==> src/rtl/cgia_fetcher_pkg.sv <==
// Shared CGIA width constants for the video DMA fetcher.
package cgia_fetcher_pkg;

    localparam int unsigned ADR_W = 23;
    localparam int unsigned LEN_W = 9;
    localparam int unsigned DAT_W = 16;

endpackage

==> src/rtl/cgia_fetcher.sv <==
// CGIA video DMA fetcher: one Wishbone burst per HSYNC fills a ping-pong line buffer.
module cgia_fetcher
    import cgia_fetcher_pkg::*;
(
    input  logic             clk_i,
    input  logic             reset_i,
    input  logic             den_i,
    input  logic             hsync_i,
    input  logic             vsync_i,
    input  logic [ADR_W-1:0] fb_adr_i,
    input  logic [LEN_W-1:0] line_len_i,
    input  logic             ack_i,
    input  logic [DAT_W-1:0] dat_i,
    output logic             cyc_o,
    output logic [ADR_W-1:0] adr_o,
    output logic             lb_we_o,
    output logic             lb_sel_o,
    output logic [LEN_W-1:0] lb_adr_o,
    output logic [DAT_W-1:0] lb_dat_o
);

    logic [ADR_W-1:0] ptr_q;
    logic [LEN_W-1:0] cnt_q;
    logic [LEN_W-1:0] idx_q;
    logic             busy_q;
    logic             sel_q;
    logic             trig_q;

    logic trig;
    logic start;
    logic beat;

    assign trig  = hsync_i & den_i;
    assign start = trig & ~trig_q & ~busy_q & (line_len_i != '0);
    assign beat  = busy_q & ack_i;

    always_ff @(posedge clk_i) begin
        if (reset_i) begin
            ptr_q  <= '0;
            cnt_q  <= '0;
            idx_q  <= '0;
            busy_q <= 1'b0;
            sel_q  <= 1'b0;
            trig_q <= 1'b0;
        end else begin
            // Edge history tracks the trigger even while VSYNC suppresses starts.
            trig_q <= trig;
            if (vsync_i) begin
                ptr_q  <= fb_adr_i;
                busy_q <= 1'b0;
            end else if (start) begin
                busy_q <= 1'b1;
                cnt_q  <= line_len_i;
                idx_q  <= '0;
            end else if (beat) begin
                ptr_q <= ptr_q + ADR_W'(1);
                idx_q <= idx_q + LEN_W'(1);
                cnt_q <= cnt_q - LEN_W'(1);
                if (cnt_q == LEN_W'(1)) begin
                    busy_q <= 1'b0;
                    sel_q  <= ~sel_q;
                end
            end
        end
    end

    assign cyc_o    = busy_q;
    assign adr_o    = ptr_q;
    assign lb_we_o  = beat;
    assign lb_sel_o = sel_q;
    assign lb_adr_o = idx_q;
    assign lb_dat_o = dat_i;

endmodule

==> config.mk <==
export PLATFORM = asap7
export DESIGN_NAME = cgia_fetcher
export DESIGN_NICKNAME = d
export VERILOG_FILES = /design/src/rtl/cgia_fetcher_pkg.sv /design/src/rtl/cgia_fetcher.sv
export SDC_FILE = /design/constraint.sdc
export NUM_CORES = 1
export LEC_CHECK = 0
export CAP_MARGIN = 5
export CORE_MARGIN = 1.2
export CORE_UTILIZATION = 31
export CORNER = BC
export DETAILED_ROUTE_END_ITERATION = 8
export DONT_BUFFER_PORTS = 1
export PLACE_DENSITY = 0.46
export REMOVE_ABC_BUFFERS = 1
export SYNTH_ARGS = -nofsm -noshare
export SYNTH_HDL_FRONTEND = slang
export SYNTH_SLANG_ARGS = --single-unit
==> constraint.sdc <==
# times in ps, capacitances in fF
create_clock -name clk_i -period 390 [get_ports clk_i]
set_input_delay 117 -clock clk_i [delete_from_list [all_inputs] [get_ports clk_i]]
set_output_delay 117 -clock clk_i [all_outputs]
set_load 2 [all_outputs]
# Word level (Yosys, flattened, before mapping)
# Index checks and enable logic that the tools add are counted.
# W data, S select, Z words.
dict set report totals {
  register_bits 44
  latchBits 0
  elab_cells 40
  out_inout_bits 51
  mem_bits_ro 0
  ram_bits 0
  mem_count 0
}
dict set report classes {
  muxes 10
  n_reduce_logical 9
  n_bitwise 10
  n_mul 0
  n_shift 0
  div_mod_pow 0
  eq_ne 2
  add_sub_neg 3
  order_cmp 0
}
# op count
set ops {}
lappend ops {{$mux W23} 3}
lappend ops {{$mux W9} 4}
lappend ops {{$add A23 B1 Y23 const B} 1}
lappend ops {{$add A9 B1 Y9 const B} 1}
lappend ops {{$eq A9 B1 Y1 const B} 1}
lappend ops {{$reduce_bool A9 Y1} 1}
lappend ops {{$sub A9 B1 Y9 const B} 1}
lappend ops {{$reduce_and A2 Y1} 3}
lappend ops {{$reduce_bool A2 Y1} 3}
lappend ops {{$and A1 B1 Y1} 5}
lappend ops {{$not A1 Y1} 5}
lappend ops {{$reduce_and A4 Y1} 1}
lappend ops {{$mux W1} 3}
lappend ops {{$ne A2 B2 Y1 const B} 1}
lappend ops {{$reduce_or A2 Y1} 1}

# Longest topological paths before layout
# Gate-level depths: netlist (run 1).
dict set report logic_depth {
  ltp_word 6
  mapped_depth 8
  depth_no_buf 6
}

# Least setup slack after synthesis (run 1)
# OpenSTA, ideal clock, no wires.
dict set report synth_path {
  path_type {input -> output}
  startpoint {input port ack_i}
  endpoint {output port lb_we_o}
  t_arrival_ps 141.4
  path_stages 2
  slack_ps 131.6
  required_time_ps 273.0
  cell_sequence {NAND2x2 > INVx2}
}
dict set report synth_between {
  elab_chain_cells 1
}
# element line
set synth_lines {}
lappend synth_lines {{start: declaration} cgia_fetcher.sv:12} ;# input logic ack_i,
lappend synth_lines {{$and A1 B1 Y1} cgia_fetcher.sv:35} ;# assign beat = busy_q & ack_i;
lappend synth_lines {{end: declaration} cgia_fetcher.sv:16} ;# output logic lb_we_o,
# Every way passes these cells.

# Worst setup path in the final report (run 1)
dict set report layout_path {
  startpoint {register busy_q, in the netlist cyc_o}
  endpoint {output port lb_we_o}
}
dict set report layout_between {
  elab_chain_cells 1
}
# element line
set layout_lines {}
lappend layout_lines {{start: declaration} cgia_fetcher.sv:25} ;# logic busy_q;
lappend layout_lines {{start signal: assignment} cgia_fetcher.sv:42} ;# busy_q <= 1'b0;
lappend layout_lines {{start signal: assignment} cgia_fetcher.sv:50} ;# busy_q <= 1'b0;
lappend layout_lines {{start signal: assignment} cgia_fetcher.sv:52} ;# busy_q <= 1'b1;
lappend layout_lines {{$and A1 B1 Y1} cgia_fetcher.sv:35}
# Every way passes these cells.

==> impl_summary.log, run 1 <==
[metrics] Setup Skew: 3.07 ps
[metrics] cell depth of the worst min-delay path: 2
[metrics] buffer count from post-CTS setup fixing: 0
[metrics] antenna cell count: 0
[metrics] count of placed standard cells including taps: 385
[metrics] Power Total: 369 µW
[metrics] routed length per instance: 2.38 µm
[metrics] count of synthesis-stage warnings from yosys: 1
[metrics] startpoint types: register
[metrics] Detailed Route WL: 937 µm
[metrics] number of instances resized during post-cts repair: 0
[metrics] reported max-cap violation count: 0
[metrics] Root Buffer: BUFx4
[metrics] Num Clock Sinks: 44
[metrics] Slew headroom: 0.677
[metrics] Die Area: 187 µm²
[metrics] clock period minus worst slack: 301 ps
[metrics] number of global-route vias before repair: 2615
[metrics] maximum net fanout on the critical path: 16
[metrics] final hold violation count: 0
[metrics] unrepaired setup endpoints after global routing: false
[metrics] length of routed M4 wiring: 95 µm
[metrics] proportion of layout cells with a drive suffix above 1: 0.264
[metrics] Boundary Pins: 105
[metrics] clock tree from TritonCTS: done
[metrics] cell accounting for the most synthesized area: DFFHQNx1
[metrics] area fraction of the dominant cell type after synthesis: 0.325
[metrics] number of filler instances in the final layout: 627
[metrics] remaining antenna violation count: 0
[metrics] number of max-slew violations in the final report: 0
[metrics] drt drc: 0
[metrics] Longest Clk Path Bufs: 2
[metrics] number of instances in the synthesized netlist: 331
[metrics] total negative setup slack: 0 ps
[metrics] ranking of synthesized cells by area: DFFHQNx1 32%, AO21x1 5.1%, BUFx2 5.0%, INVx1 4.7%, OR3x1 4.7%
[metrics] power per unit of standard cell area: 9040 nW/µm²
[metrics] Starting DRT DRC Count: 44
[metrics] most used cells in the layout excluding fill and tap cells: 44 x DFFHQNx1, 42 x INVx1, 23 x AO21x1
[metrics] pin slew with the least headroom to its limit: 103 ps
[metrics] highest attainable clock frequency: 3.32 GHz
[metrics] count of cells along the worst register-to-register path: 6
[metrics] leading register cell type out of synthesis: DFFHQNx1
[metrics] non-filler cells in the finished layout: 393
[metrics] result of the run: completed
[metrics] vias after detailed routing: 2790
[metrics] final weighted congestion in routability-driven placement: 0.509
[metrics] post-synthesis cell type count: 36
[metrics] Final Hold Slack: 48.2 ps
[metrics] Arrival @ worst endpoint: 184 ps
[metrics] count of state elements after synthesis: 44
[metrics] category of the worst setup path capture point: output pin
[metrics] Setup Viol. Count Final: 0
[metrics] Die X: 13.7 µm
[metrics] number of clock buffers inserted by TritonCTS: 5
[metrics] P&R area growth vs syn: 3.40%
[metrics] placed wire-length estimate after detailed placement: 696 µm
[metrics] area of the mapped netlist: 39.5 µm²
[metrics] number of H-tree levels: 2
[metrics] period utilisation layout: 0.771
[metrics] CP Data Required Time: 273 ps
[metrics] Std-Cell Core Area: 124 µm²
[metrics] most frequent standard cell in the layout excluding fill and tap cells: DFFHQNx1
[metrics] wire length the detailed router placed on M2: 372 µm
[metrics] height of the die: 13.7 µm
[metrics] first-pass iteration count of the detailed router: 3
[metrics] aggregate global routing overflow: 0
[metrics] GRT Overall Usage: 0.0595
[metrics] worst min-delay path category: register to register
[metrics] hold buffer count at CTS: 0
[metrics] sequential-to-total area share from yosys stat: 0.325
[metrics] Clk Latency, worst-skew pair: 44 ps
[metrics] count of standard-cell rows: 41
[metrics] input/output buffers: 0
[metrics] M3 routed wirelength: 385 µm
[metrics] Worst Path Class, Setup: register to output pin
[metrics] proportion of synthesized flip-flops having asynchronous set or reset: 0
[metrics] vias per cell: 7.10
[metrics] first-pass GRT wire length: 1410 µm
[metrics] final net count: 364
[metrics] Synth Area per Inst: 0.119 µm²
[metrics] starting density of the core: 0.318
[metrics] post-route core utilization: 0.328
[metrics] Leakage Power: 25.3 nW
[metrics] Clock transition at path regs: 20 ps
[metrics] maximum number of pins on one net before global-route repair: 32
[metrics] largest voltage drop on the vdd net: 2.68 mV
-- logic make-up after synthesis --
kind of cell | count (synthesis) | synth area share
XOR/XNOR | 15 | 0.0624
AO/OA/AOI/OAI | 80 | 0.222
flip-flops | 44 | 0.325
buffers and inverters | 74 | 0.108
AND/OR/NAND/NOR | 118 | 0.282
-- power by group --
group          internal, mW  total, mW  switching, mW
registers             0.177      0.186        0.00845
logic                0.0266     0.0519         0.0253
clock network        0.0715      0.131         0.0596
total                 0.276      0.369         0.0933
-- layout make-up --
type	instances	area [µm²]	share of cell area
inverters	44	1.95	0.0479
flip-flops and latches	44	12.8	0.314
repair buffers	2	0.175	0.00429
clock buffers	8	1.09	0.0268
well taps	82	2.39	0.0586
multi-input cells	213	22.4	0.548
-- synth_stat cells (2+ instances only) --
| master | instances |
|---|---|
| OAI21x1 | 11 |
| XNOR2x1 | 4 |
| AND5x1 | 2 |
| OR3x4 | 2 |
| AND2x2 | 16 |
| AOI21x1 | 6 |
| OA21x2 | 11 |
| XNOR2x2 | 11 |
| NOR3x1 | 2 |
| BUFx2 | 27 |
| INVx1 | 42 |
| AND4x1 | 4 |
| NAND2x1 | 10 |
| DFFHQNx1 | 44 |
| OA211x2 | 10 |
| INVx2 | 2 |
| AO221x1 | 3 |
| OR5x1 | 5 |
| OR3x1 | 21 |
| OR4x1 | 7 |
| AND3x1 | 20 |
| OR2x2 | 13 |
| OR4x2 | 3 |
| NOR2x1 | 10 |
| AO21x1 | 23 |
| AO32x1 | 12 |
-- critical path, stage by stage (launching register included) --
cell and delay [ps]:
DFFHQNx1 62, INVx2 21, NAND2x2 32, INVx2 22
-- flip-flops by register name, indices dropped and copies added (netlist names) --
register	flops
lb_adr_o	9
lb_sel_o	1
cyc_o	1
trig_q	1
adr_o	23
cnt_q	9
-- metal layers --
layer | vias up | GRT usage
M7 | - | 0
M6 | 4 | 0.00617
M5 | 16 | 0.0278
M4 | 63 | 0.0344
M3 | 123 | 0.102
M2 | 1494 | 0.128
M1 | 1090 | -
-- metrics by stage --
step / setup slack [ps] / instance area (µm²)
after floorplan: 96.8 / 37.2
after global placement: 108 / 39.7
after detailed placement: 107 / 39.7
after CTS: 85.2 / 40.8
after global routing: 78.2 / 40.8
final: 89.2 / 40.8
-- worst paths after layout --
| path | start | end | slack [ps] |
|---|---|---|---|
| worst max-delay path | cyc_o$_SDFFE_PP0P_ | lb_we_o | 89 |
| worst min register to register | lb_adr_o[8]$_SDFFE_PP0P_ | lb_adr_o[8]$_SDFFE_PP0P_ | 48 |
| worst max register to register | cyc_o$_SDFFE_PP0P_ | cnt_q[0]$_SDFFE_PP0P_ | 147 |
| worst min-delay path | lb_adr_o[8]$_SDFFE_PP0P_ | lb_adr_o[8]$_SDFFE_PP0P_ | 48 |
(Power assumes the default switching activity.)
==> run 2, diff against run 1 <==
clock period = 310 ps   (was 390 ps; I/O delays follow)
==> impl_summary.log, run 2 (same netlist as run 1, synthesis figures left out) <==
[metrics] CP Data Required Time: 217 ps (was 273 ps)
[metrics] Root Buffer: BUFx4 (unchanged)
[metrics] worst r2r src: adr_o[4]$_SDFFE_PP0P_ (was cyc_o$_SDFFE_PP0P_)
[metrics] maximum single-stage delay on the critical path: 43 ps (was 62 ps)
[metrics] number of global-route vias before repair: 2553 (was 2615)
[metrics] final weighted congestion in routability-driven placement: 0.517 (was 0.509)
[metrics] input/output buffers: 0 (unchanged)
[metrics] reported max-cap violation count: 0 (unchanged)
[metrics] Starting DRT DRC Count: 76 (was 44)
[metrics] buffer count from post-CTS setup fixing: 0 (unchanged)
[metrics] starting density of the core: 0.318 (unchanged)
[metrics] height of the die: 13.7 µm (unchanged)
[metrics] highest attainable clock frequency: 4.05 GHz
[metrics] vias after detailed routing: 2876 (was 2790)
[metrics] number of instances resized during post-cts repair: 0 (unchanged)
[metrics] hold buffer count at CTS: 0 (unchanged)
[metrics] placed wire-length estimate after detailed placement: 701 µm (was 696 µm)
[metrics] final hold violation count: 0 (unchanged)
[metrics] Detailed Route WL: 946 µm (was 937 µm)
[metrics] Worst Path Class, Setup: register to output pin (unchanged)
[metrics] Std-Cell Core Area: 124 µm² (unchanged)
[metrics] Num Clock Sinks: 44 (unchanged)
[metrics] category of the worst setup path capture point: output pin (unchanged)
[metrics] P&R area growth vs syn: 3.32% (was 3.40%)
[metrics] Boundary Pins: 105 (unchanged)
[metrics] routed length per instance: 2.39 µm (was 2.38 µm)
[metrics] Crit Reg-Reg Endpoint: adr_o[16]$_SDFFE_PP0P_ (was cnt_q[0]$_SDFFE_PP0P_)
[metrics] maximum net fanout on the critical path: 16 (unchanged)
[metrics] power per unit of standard cell area: 10800 nW/µm² (was 9040 nW/µm²)
[metrics] Setup Skew: 2.94 ps (was 3.07 ps)
[metrics] largest voltage drop on the vdd net: 3.08 mV (was 2.68 mV)
[metrics] critical-path cell list: INVx2 > NAND2x2 > INVx2 (unchanged)
[metrics] total negative setup slack: 0 ps (unchanged)
[metrics] first-pass iteration count of the detailed router: 3 (unchanged)
[metrics] clock tree from TritonCTS: done (unchanged)
[metrics] Die X: 13.7 µm (unchanged)
[metrics] most frequent standard cell in the layout excluding fill and tap cells: DFFHQNx1 (unchanged)
[metrics] Die Area: 187 µm² (unchanged)
[metrics] number of H-tree levels: 2 (unchanged)
[metrics] setup slack of the critical path after layout: 62.8 ps (was 89.2 ps)
[metrics] first-pass GRT wire length: 1420 µm (was 1410 µm)
[metrics] Clock transition at path regs: 20 ps (about the same)
[metrics] startpoint types: register (unchanged)
[metrics] critical path endpoint: lb_we_o (unchanged)
[metrics] period utilisation layout: 0.797
[metrics] Longest Clk Path Bufs: 2 (unchanged)
[metrics] count of cells along the worst register-to-register path: 5 (was 6)
[metrics] worst min-delay path category: input pin to register (was register to register)
[metrics] Clk Latency, worst-skew pair: 43 ps (was 44 ps)
[metrics] number of max-slew violations in the final report: 0 (unchanged)
[metrics] cell with the most instances on the worst path: INVx2 (unchanged)
[metrics] GRT Overall Usage: 0.0594 (was 0.0595)
[metrics] Setup Viol. Count Final: 0 (unchanged)
[metrics] max FFs per register: 23 (unchanged)
[metrics] drt drc: 0 (unchanged)
[metrics] worst-case register-to-register setup slack: 85 ps (was 147 ps)
[metrics] maximum number of pins on one net before global-route repair: 32 (unchanged)
[metrics] Slew headroom: 0.710 (was 0.677)
[metrics] vias per cell: 7.28 (was 7.10)
[metrics] aggregate global routing overflow: 0 (unchanged)
[metrics] remaining antenna violation count: 0 (unchanged)
[metrics] count of standard-cell rows: 41 (unchanged)
[metrics] Power Total: 440 µW (was 369 µW)
[metrics] final net count: 366 (was 364)
[metrics] clock period minus worst slack: 247 ps
[metrics] pin slew with the least headroom to its limit: 92.8 ps (was 103 ps)
[metrics] unrepaired setup endpoints after global routing: false (unchanged)
[metrics] standard cell with the maximum stage delay on the critical path: DFFHQNx1 (unchanged)
[metrics] Final Hold Slack: 41.9 ps (was 48.2 ps)
[metrics] antenna cell count: 0 (unchanged)
[metrics] Placement Setup Slack: 55.6 ps (was 107 ps)
[metrics] result of the run: completed (unchanged)
[metrics] Leakage Power: 25.3 nW (about the same)
[metrics] number of clock buffers inserted by TritonCTS: 5 (unchanged)
[metrics] start point of the critical path: cyc_o$_SDFFE_PP0P_ (unchanged)
[metrics] most used cells in the layout excluding fill and tap cells: 44 x DFFHQNx1, 42 x INVx1, 23 x AO21x1 (unchanged)
[metrics] Arrival @ worst endpoint: 154 ps (was 184 ps)
[metrics] proportion of layout cells with a drive suffix above 1: 0.268 (was 0.264)
## run 2: changes by cell type in the layout (fill, tap and decap cells not counted), sizes merged
cell | before | now
INV | 44 | 45
BUF | 10 | 11
## run 2: worst min path at each step
stage / slack, ps / start / end / cells after the start
2_1_floorplan: 46 / lb_adr_o[8]$_SDFFE_PP0P_ / lb_adr_o[8]$_SDFFE_PP0P_ / 2
3_3_place_gp: 48 / lb_adr_o[8]$_SDFFE_PP0P_ / lb_adr_o[8]$_SDFFE_PP0P_ / 2
3_5_place_dp: 49 / lb_adr_o[8]$_SDFFE_PP0P_ / lb_adr_o[8]$_SDFFE_PP0P_ / 2
4_1_cts: 41 / reset_i / adr_o[1]$_SDFFE_PP0P_ / 1
5_1_grt: 40 / reset_i / adr_o[1]$_SDFFE_PP0P_ / 1
6_report: 42 / reset_i / adr_o[1]$_SDFFE_PP0P_ / 1
## run 2: worst max-delay path: cells and delay by family (launching register included)
| kind | cells | cell delay, ps |
|---|---|---|
| DFF | 1 | 43 |
| buffers and inverters | 2 | 37 |
| and+or+nand+nor | 1 | 29 |
## run 2: per-stage QoR
step                      cell area (µm²)  instances  utilization
after CTS                            40.8        395        0.328
after floorplan                      37.2        301            -
after global routing                 40.8        395        0.328
after detailed placement             39.9        387        0.321
after global placement               39.9        387        0.321
final                                40.8        395        0.328
## run 2: cell type report
cell class	count	area [µm²]
clock buffers	7	0.816
flip-flops and latches	44	12.8
repair buffers	4	0.350
clock inverters	1	0.0729
inverters	44	1.95
well taps	82	2.39
fillers	611	83.5
multi-input cells	213	22.4
## run 2: per-layer routing
| layer | global-route usage | wire length, µm | vias to the layer above |
|---|---|---|---|
| M7 | 0 | 0 | - |
| M5 | 0.0295 | 74 | 16 |
| M4 | 0.0292 | 89 | 67 |
| M6 | 0.00617 | 11 | 4 |
| M1 | - | - | 1096 |
| M2 | 0.135 | 397 | 1545 |
| M3 | 0.0982 | 373 | 148 |
## run 2: power breakdown
part	switching (mW)	leakage (nW)	total (mW)	internal (mW)
clock	0.0741	0.701	0.140	0.0664
sequential	0.0102	7.17	0.233	0.223
combinational	0.0325	17.5	0.0664	0.0339
==> run 3, diff against run 2 <==
ABC_AREA = 1   (was default)
clock period = 260 ps   (was 310 ps; I/O delays follow)
==> impl_summary.log, run 3 <==
[metrics] count of state elements after synthesis: 44 (unchanged)
[metrics] clock period minus worst slack: 213 ps
[metrics] share of total power in sequential cells: 0.520 (was 0.530)
[metrics] number of clock buffers inserted by TritonCTS: 5 (unchanged)
[metrics] Std-Cell Core Area: 144 µm² (was 124 µm²)
[metrics] pin slew with the least headroom to its limit: 98.4 ps (was 92.8 ps)
[metrics] area of all sequential standard cells: 12.8 µm² (unchanged)
[metrics] number of instances resized during post-cts repair: 0 (unchanged)
[metrics] power share of the clock group: 0.286 (was 0.319)
[metrics] worst hold start: reset_i (unchanged)
[metrics] maximum single-stage delay on the critical path: 51 ps (was 43 ps)
[metrics] Sw Pwr: 164 µW (was 117 µW)
[metrics] standard cell with the maximum stage delay on the critical path: DFFHQNx1 (unchanged)
[metrics] Final Hold Slack: 25.9 ps (was 41.9 ps)
[metrics] area used by multi-input combinational logic: 28.7 µm² (was 22.4 µm²)
[metrics] worst-case register-to-register setup slack: 60 ps (was 85 ps)
[metrics] Die X: 14.6 µm (was 13.7 µm)
[metrics] maximum net fanout on the critical path: 10 (was 16)
[metrics] vias after detailed routing: 3228 (was 2876)
[metrics] hold buffer count at CTS: 0 (unchanged)
[metrics] switching power share of the total: 0.304 (was 0.265)
[metrics] Clock transition at path regs: 21 ps (was 20 ps)
[metrics] final hold violation count: 0 (unchanged)
[metrics] Setup Skew: 3.06 ps (was 2.94 ps)
[metrics] final weighted congestion in routability-driven placement: 0.537 (was 0.517)
[metrics] maximum number of pins on one net before global-route repair: 32 (unchanged)
[metrics] unrepaired setup endpoints after global routing: false (unchanged)
[metrics] Die Area: 214 µm² (was 187 µm²)
[metrics] power per unit of standard cell area: 11300 nW/µm² (was 10800 nW/µm²)
[metrics] Starting DRT DRC Count: 19 (was 76)
[metrics] largest voltage drop on the vdd net: 2.53 mV (was 3.08 mV)
[metrics] Setup Viol. Count Final: 0 (unchanged)
[metrics] Power Total: 538 µW (was 440 µW)
[metrics] worst min-delay path category: input pin to register (unchanged)
[metrics] first-pass GRT wire length: 1700 µm (was 1420 µm)
[metrics] Num Clock Sinks: 44 (unchanged)
[metrics] ranking of synthesized cells by area: DFFHQNx1 28%, NOR2x1 9.8%, AOI21x1 9.6%, NAND2x1 7.4%, OA21x2 5.7% (was DFFHQNx1 32%, AO21x1 5.1%, BUFx2 5.0%, INVx1 4.7%, OR3x1 4.7%)
[metrics] post-synthesis cell type count: 29 (was 36)
[metrics] count of standard-cell rows: 44 (was 41)
[metrics] endpoint of the worst hold path: cnt_q[1]$_SDFFE_PP0P_ (was adr_o[1]$_SDFFE_PP0P_)
[metrics] sequential-to-total area share from yosys stat: 0.277 (was 0.325)
[metrics] count of synthesis-stage warnings from yosys: 1 (unchanged)
[metrics] Boundary Pins: 105 (unchanged)
[metrics] input/output buffers: 0 (unchanged)
[metrics] Longest Clk Path Bufs: 2 (unchanged)
[metrics] max FFs per register: 23 (unchanged)
[metrics] number of max-slew violations in the final report: 0 (unchanged)
[metrics] Synth Area per Inst: 0.116 µm² (was 0.119 µm²)
[metrics] clock tree from TritonCTS: done (unchanged)
[metrics] final net count: 438 (was 366)
[metrics] CP Data Required Time: 182 ps (was 217 ps)
[metrics] Arrival @ worst endpoint: 135 ps (was 154 ps)
[metrics] antenna cell count: 0 (unchanged)
[metrics] area of the mapped netlist: 46.2 µm² (was 39.5 µm²)
[metrics] post-route core utilization: 0.331 (was 0.328)
[metrics] leading cell type by number of instances after synthesis: NOR2x1 (was DFFHQNx1)
[metrics] Clk Latency, worst-skew pair: 45 ps (was 43 ps)
[metrics] Leakage Power: 27.6 nW (was 25.3 nW)
[metrics] highest attainable clock frequency: 4.68 GHz
[metrics] Power Internal: 375 µW (was 324 µW)
[metrics] height of the die: 14.6 µm (was 13.7 µm)
[metrics] buffer count from post-CTS setup fixing: 0 (unchanged)
[metrics] count of cells along the worst register-to-register path: 8 (was 5)
[metrics] period utilisation layout: 0.821
[metrics] placed wire-length estimate after detailed placement: 855 µm (was 701 µm)
[metrics] Placement Setup Slack: 44.4 ps (was 55.6 ps)
[metrics] remaining antenna violation count: 0 (unchanged)
[metrics] Crit Reg-Reg Endpoint: adr_o[15]$_SDFFE_PP0P_ (was adr_o[16]$_SDFFE_PP0P_)
[metrics] number of global-route vias before repair: 3155 (was 2553)
[metrics] routed length per instance: 2.38 µm (was 2.39 µm)
[metrics] total negative setup slack: 0 ps (unchanged)
[metrics] number of filler instances in the final layout: 730 (was 611)
[metrics] area fraction of the dominant cell type after synthesis: 0.277 (was 0.325)
[metrics] proportion of layout cells with a drive suffix above 1: 0.219 (was 0.268)
[metrics] number of H-tree levels: 2 (unchanged)
[metrics] leading register cell type out of synthesis: DFFHQNx1 (unchanged)
[metrics] Detailed Route WL: 1120 µm (was 946 µm)
[metrics] critical-path cell list: INVx3 > AND2x4 (was INVx2 > NAND2x2 > INVx2)
[metrics] number of instances in the synthesized netlist: 399 (was 331)
[metrics] first-pass iteration count of the detailed router: 4 (was 3)
[metrics] cell accounting for the most synthesized area: DFFHQNx1 (unchanged)
[metrics] Root Buffer: BUFx4 (unchanged)
[metrics] portion of total power attributed to combinational logic: 0.194 (was 0.151)
[metrics] reported max-cap violation count: 0 (unchanged)
[metrics] vias per cell: 6.84 (was 7.28)
[metrics] setup slack of the critical path after layout: 46.5 ps (was 62.8 ps)
[metrics] startpoint types: register (unchanged)
[metrics] cell depth of the worst min-delay path: 1 (unchanged)
[metrics] most used cells in the layout excluding fill and tap cells: 52 x NOR2x1, 46 x INVx1, 44 x DFFHQNx1 (was 44 x DFFHQNx1, 42 x INVx1, 23 x AO21x1)
[metrics] result of the run: completed (unchanged)
[metrics] starting density of the core: 0.320 (was 0.318)
[metrics] Worst Path Class, Setup: register to output pin (unchanged)
[metrics] Slew headroom: 0.693 (was 0.710)
[metrics] aggregate global routing overflow: 0 (unchanged)
[metrics] most numerous cell types in the synthesized netlist: 52 x NOR2x1, 46 x INVx1, 44 x DFFHQNx1 (was 44 x DFFHQNx1, 42 x INVx1, 27 x BUFx2)
[metrics] most frequent standard cell in the layout excluding fill and tap cells: NOR2x1 (was DFFHQNx1)
[metrics] P&R area growth vs syn: 3.31% (was 3.32%)
[metrics] proportion of synthesized flip-flops having asynchronous set or reset: 0 (unchanged)
[metrics] drt drc: 0 (unchanged)
[metrics] worst r2r src: adr_o[0]$_SDFFE_PP0P_ (was adr_o[4]$_SDFFE_PP0P_)
[metrics] GRT Overall Usage: 0.0647 (was 0.0594)
[metrics] category of the worst setup path capture point: output pin (unchanged)
## run 3: final cells by class
cell class / count / share of cell area
clock buffer: 7 / 0.0156
multi-input combinational: 275 / 0.601
sequential: 44 / 0.269
tap: 88 / 0.0537
inverter: 51 / 0.0488
timing repair buffer: 7 / 0.0128
## run 3: metal layers
| metal | global-route usage | vias to the layer above | wire length, µm |
|---|---|---|---|
| M5 | 0.0225 | 14 | 65 |
| M6 | 0.00512 | 0 | 10 |
| M4 | 0.0365 | 66 | 119 |
| M7 | 0 | - | 0 |
| M2 | 0.134 | 1733 | 435 |
| M3 | 0.121 | 158 | 493 |
| M1 | - | 1257 | - |
## run 3: worst max path at each step
| stage | from | endpoint | slack [ps] | cells past startpoint |
|---|---|---|---|---|
| floorplan | vsync_i | cnt_q[8]$_SDFFE_PP0P_ | -26 | 7 |
| global placement | line_len_i[8] | cnt_q[1]$_SDFFE_PP0P_ | 42 | 6 |
| detailed placement | line_len_i[8] | cnt_q[3]$_SDFFE_PP0P_ | 44 | 6 |
| CTS | cyc_o$_SDFFE_PP0P_ | lb_we_o | 44 | 2 |
| global route | cyc_o$_SDFFE_PP0P_ | lb_we_o | 40 | 2 |
| finish | cyc_o$_SDFFE_PP0P_ | lb_we_o | 47 | 2 |
## run 3: cells by family after synthesis
group / Yosys count / share of synthesized area
AO/OA/AOI/OAI: 109 / 0.270
flip-flops: 44 / 0.277
XOR/XNOR: 7 / 0.0243
buffers and inverters: 80 / 0.102
AND/OR/NAND/NOR: 159 / 0.326
## run 3: stage by stage
step | std cells | area [µm²]
floorplan | 370 | 43.9
global placement | 465 | 47.0
detailed placement | 465 | 47.0
CTS | 472 | 47.8
global route | 472 | 47.8
finish | 472 | 47.8
## run 3: worst max-delay path, delay by kind of cell (launching register included)
kind | cells | cell delay [ps]
and+or+nand+nor | 1 | 24
DFF | 1 | 51
buffers and inverters | 1 | 14
## run 3: power groups by stage
stage	logic, mW	registers (mW)	clock network, mW
2_1_floorplan	0.0936	0.288	0
5_1_grt	0.110	0.281	0.164
4_1_cts	0.106	0.280	0.158
6_report	0.105	0.280	0.154
3_3_place_gp	0.105	0.290	0
3_5_place_dp	0.105	0.290	0
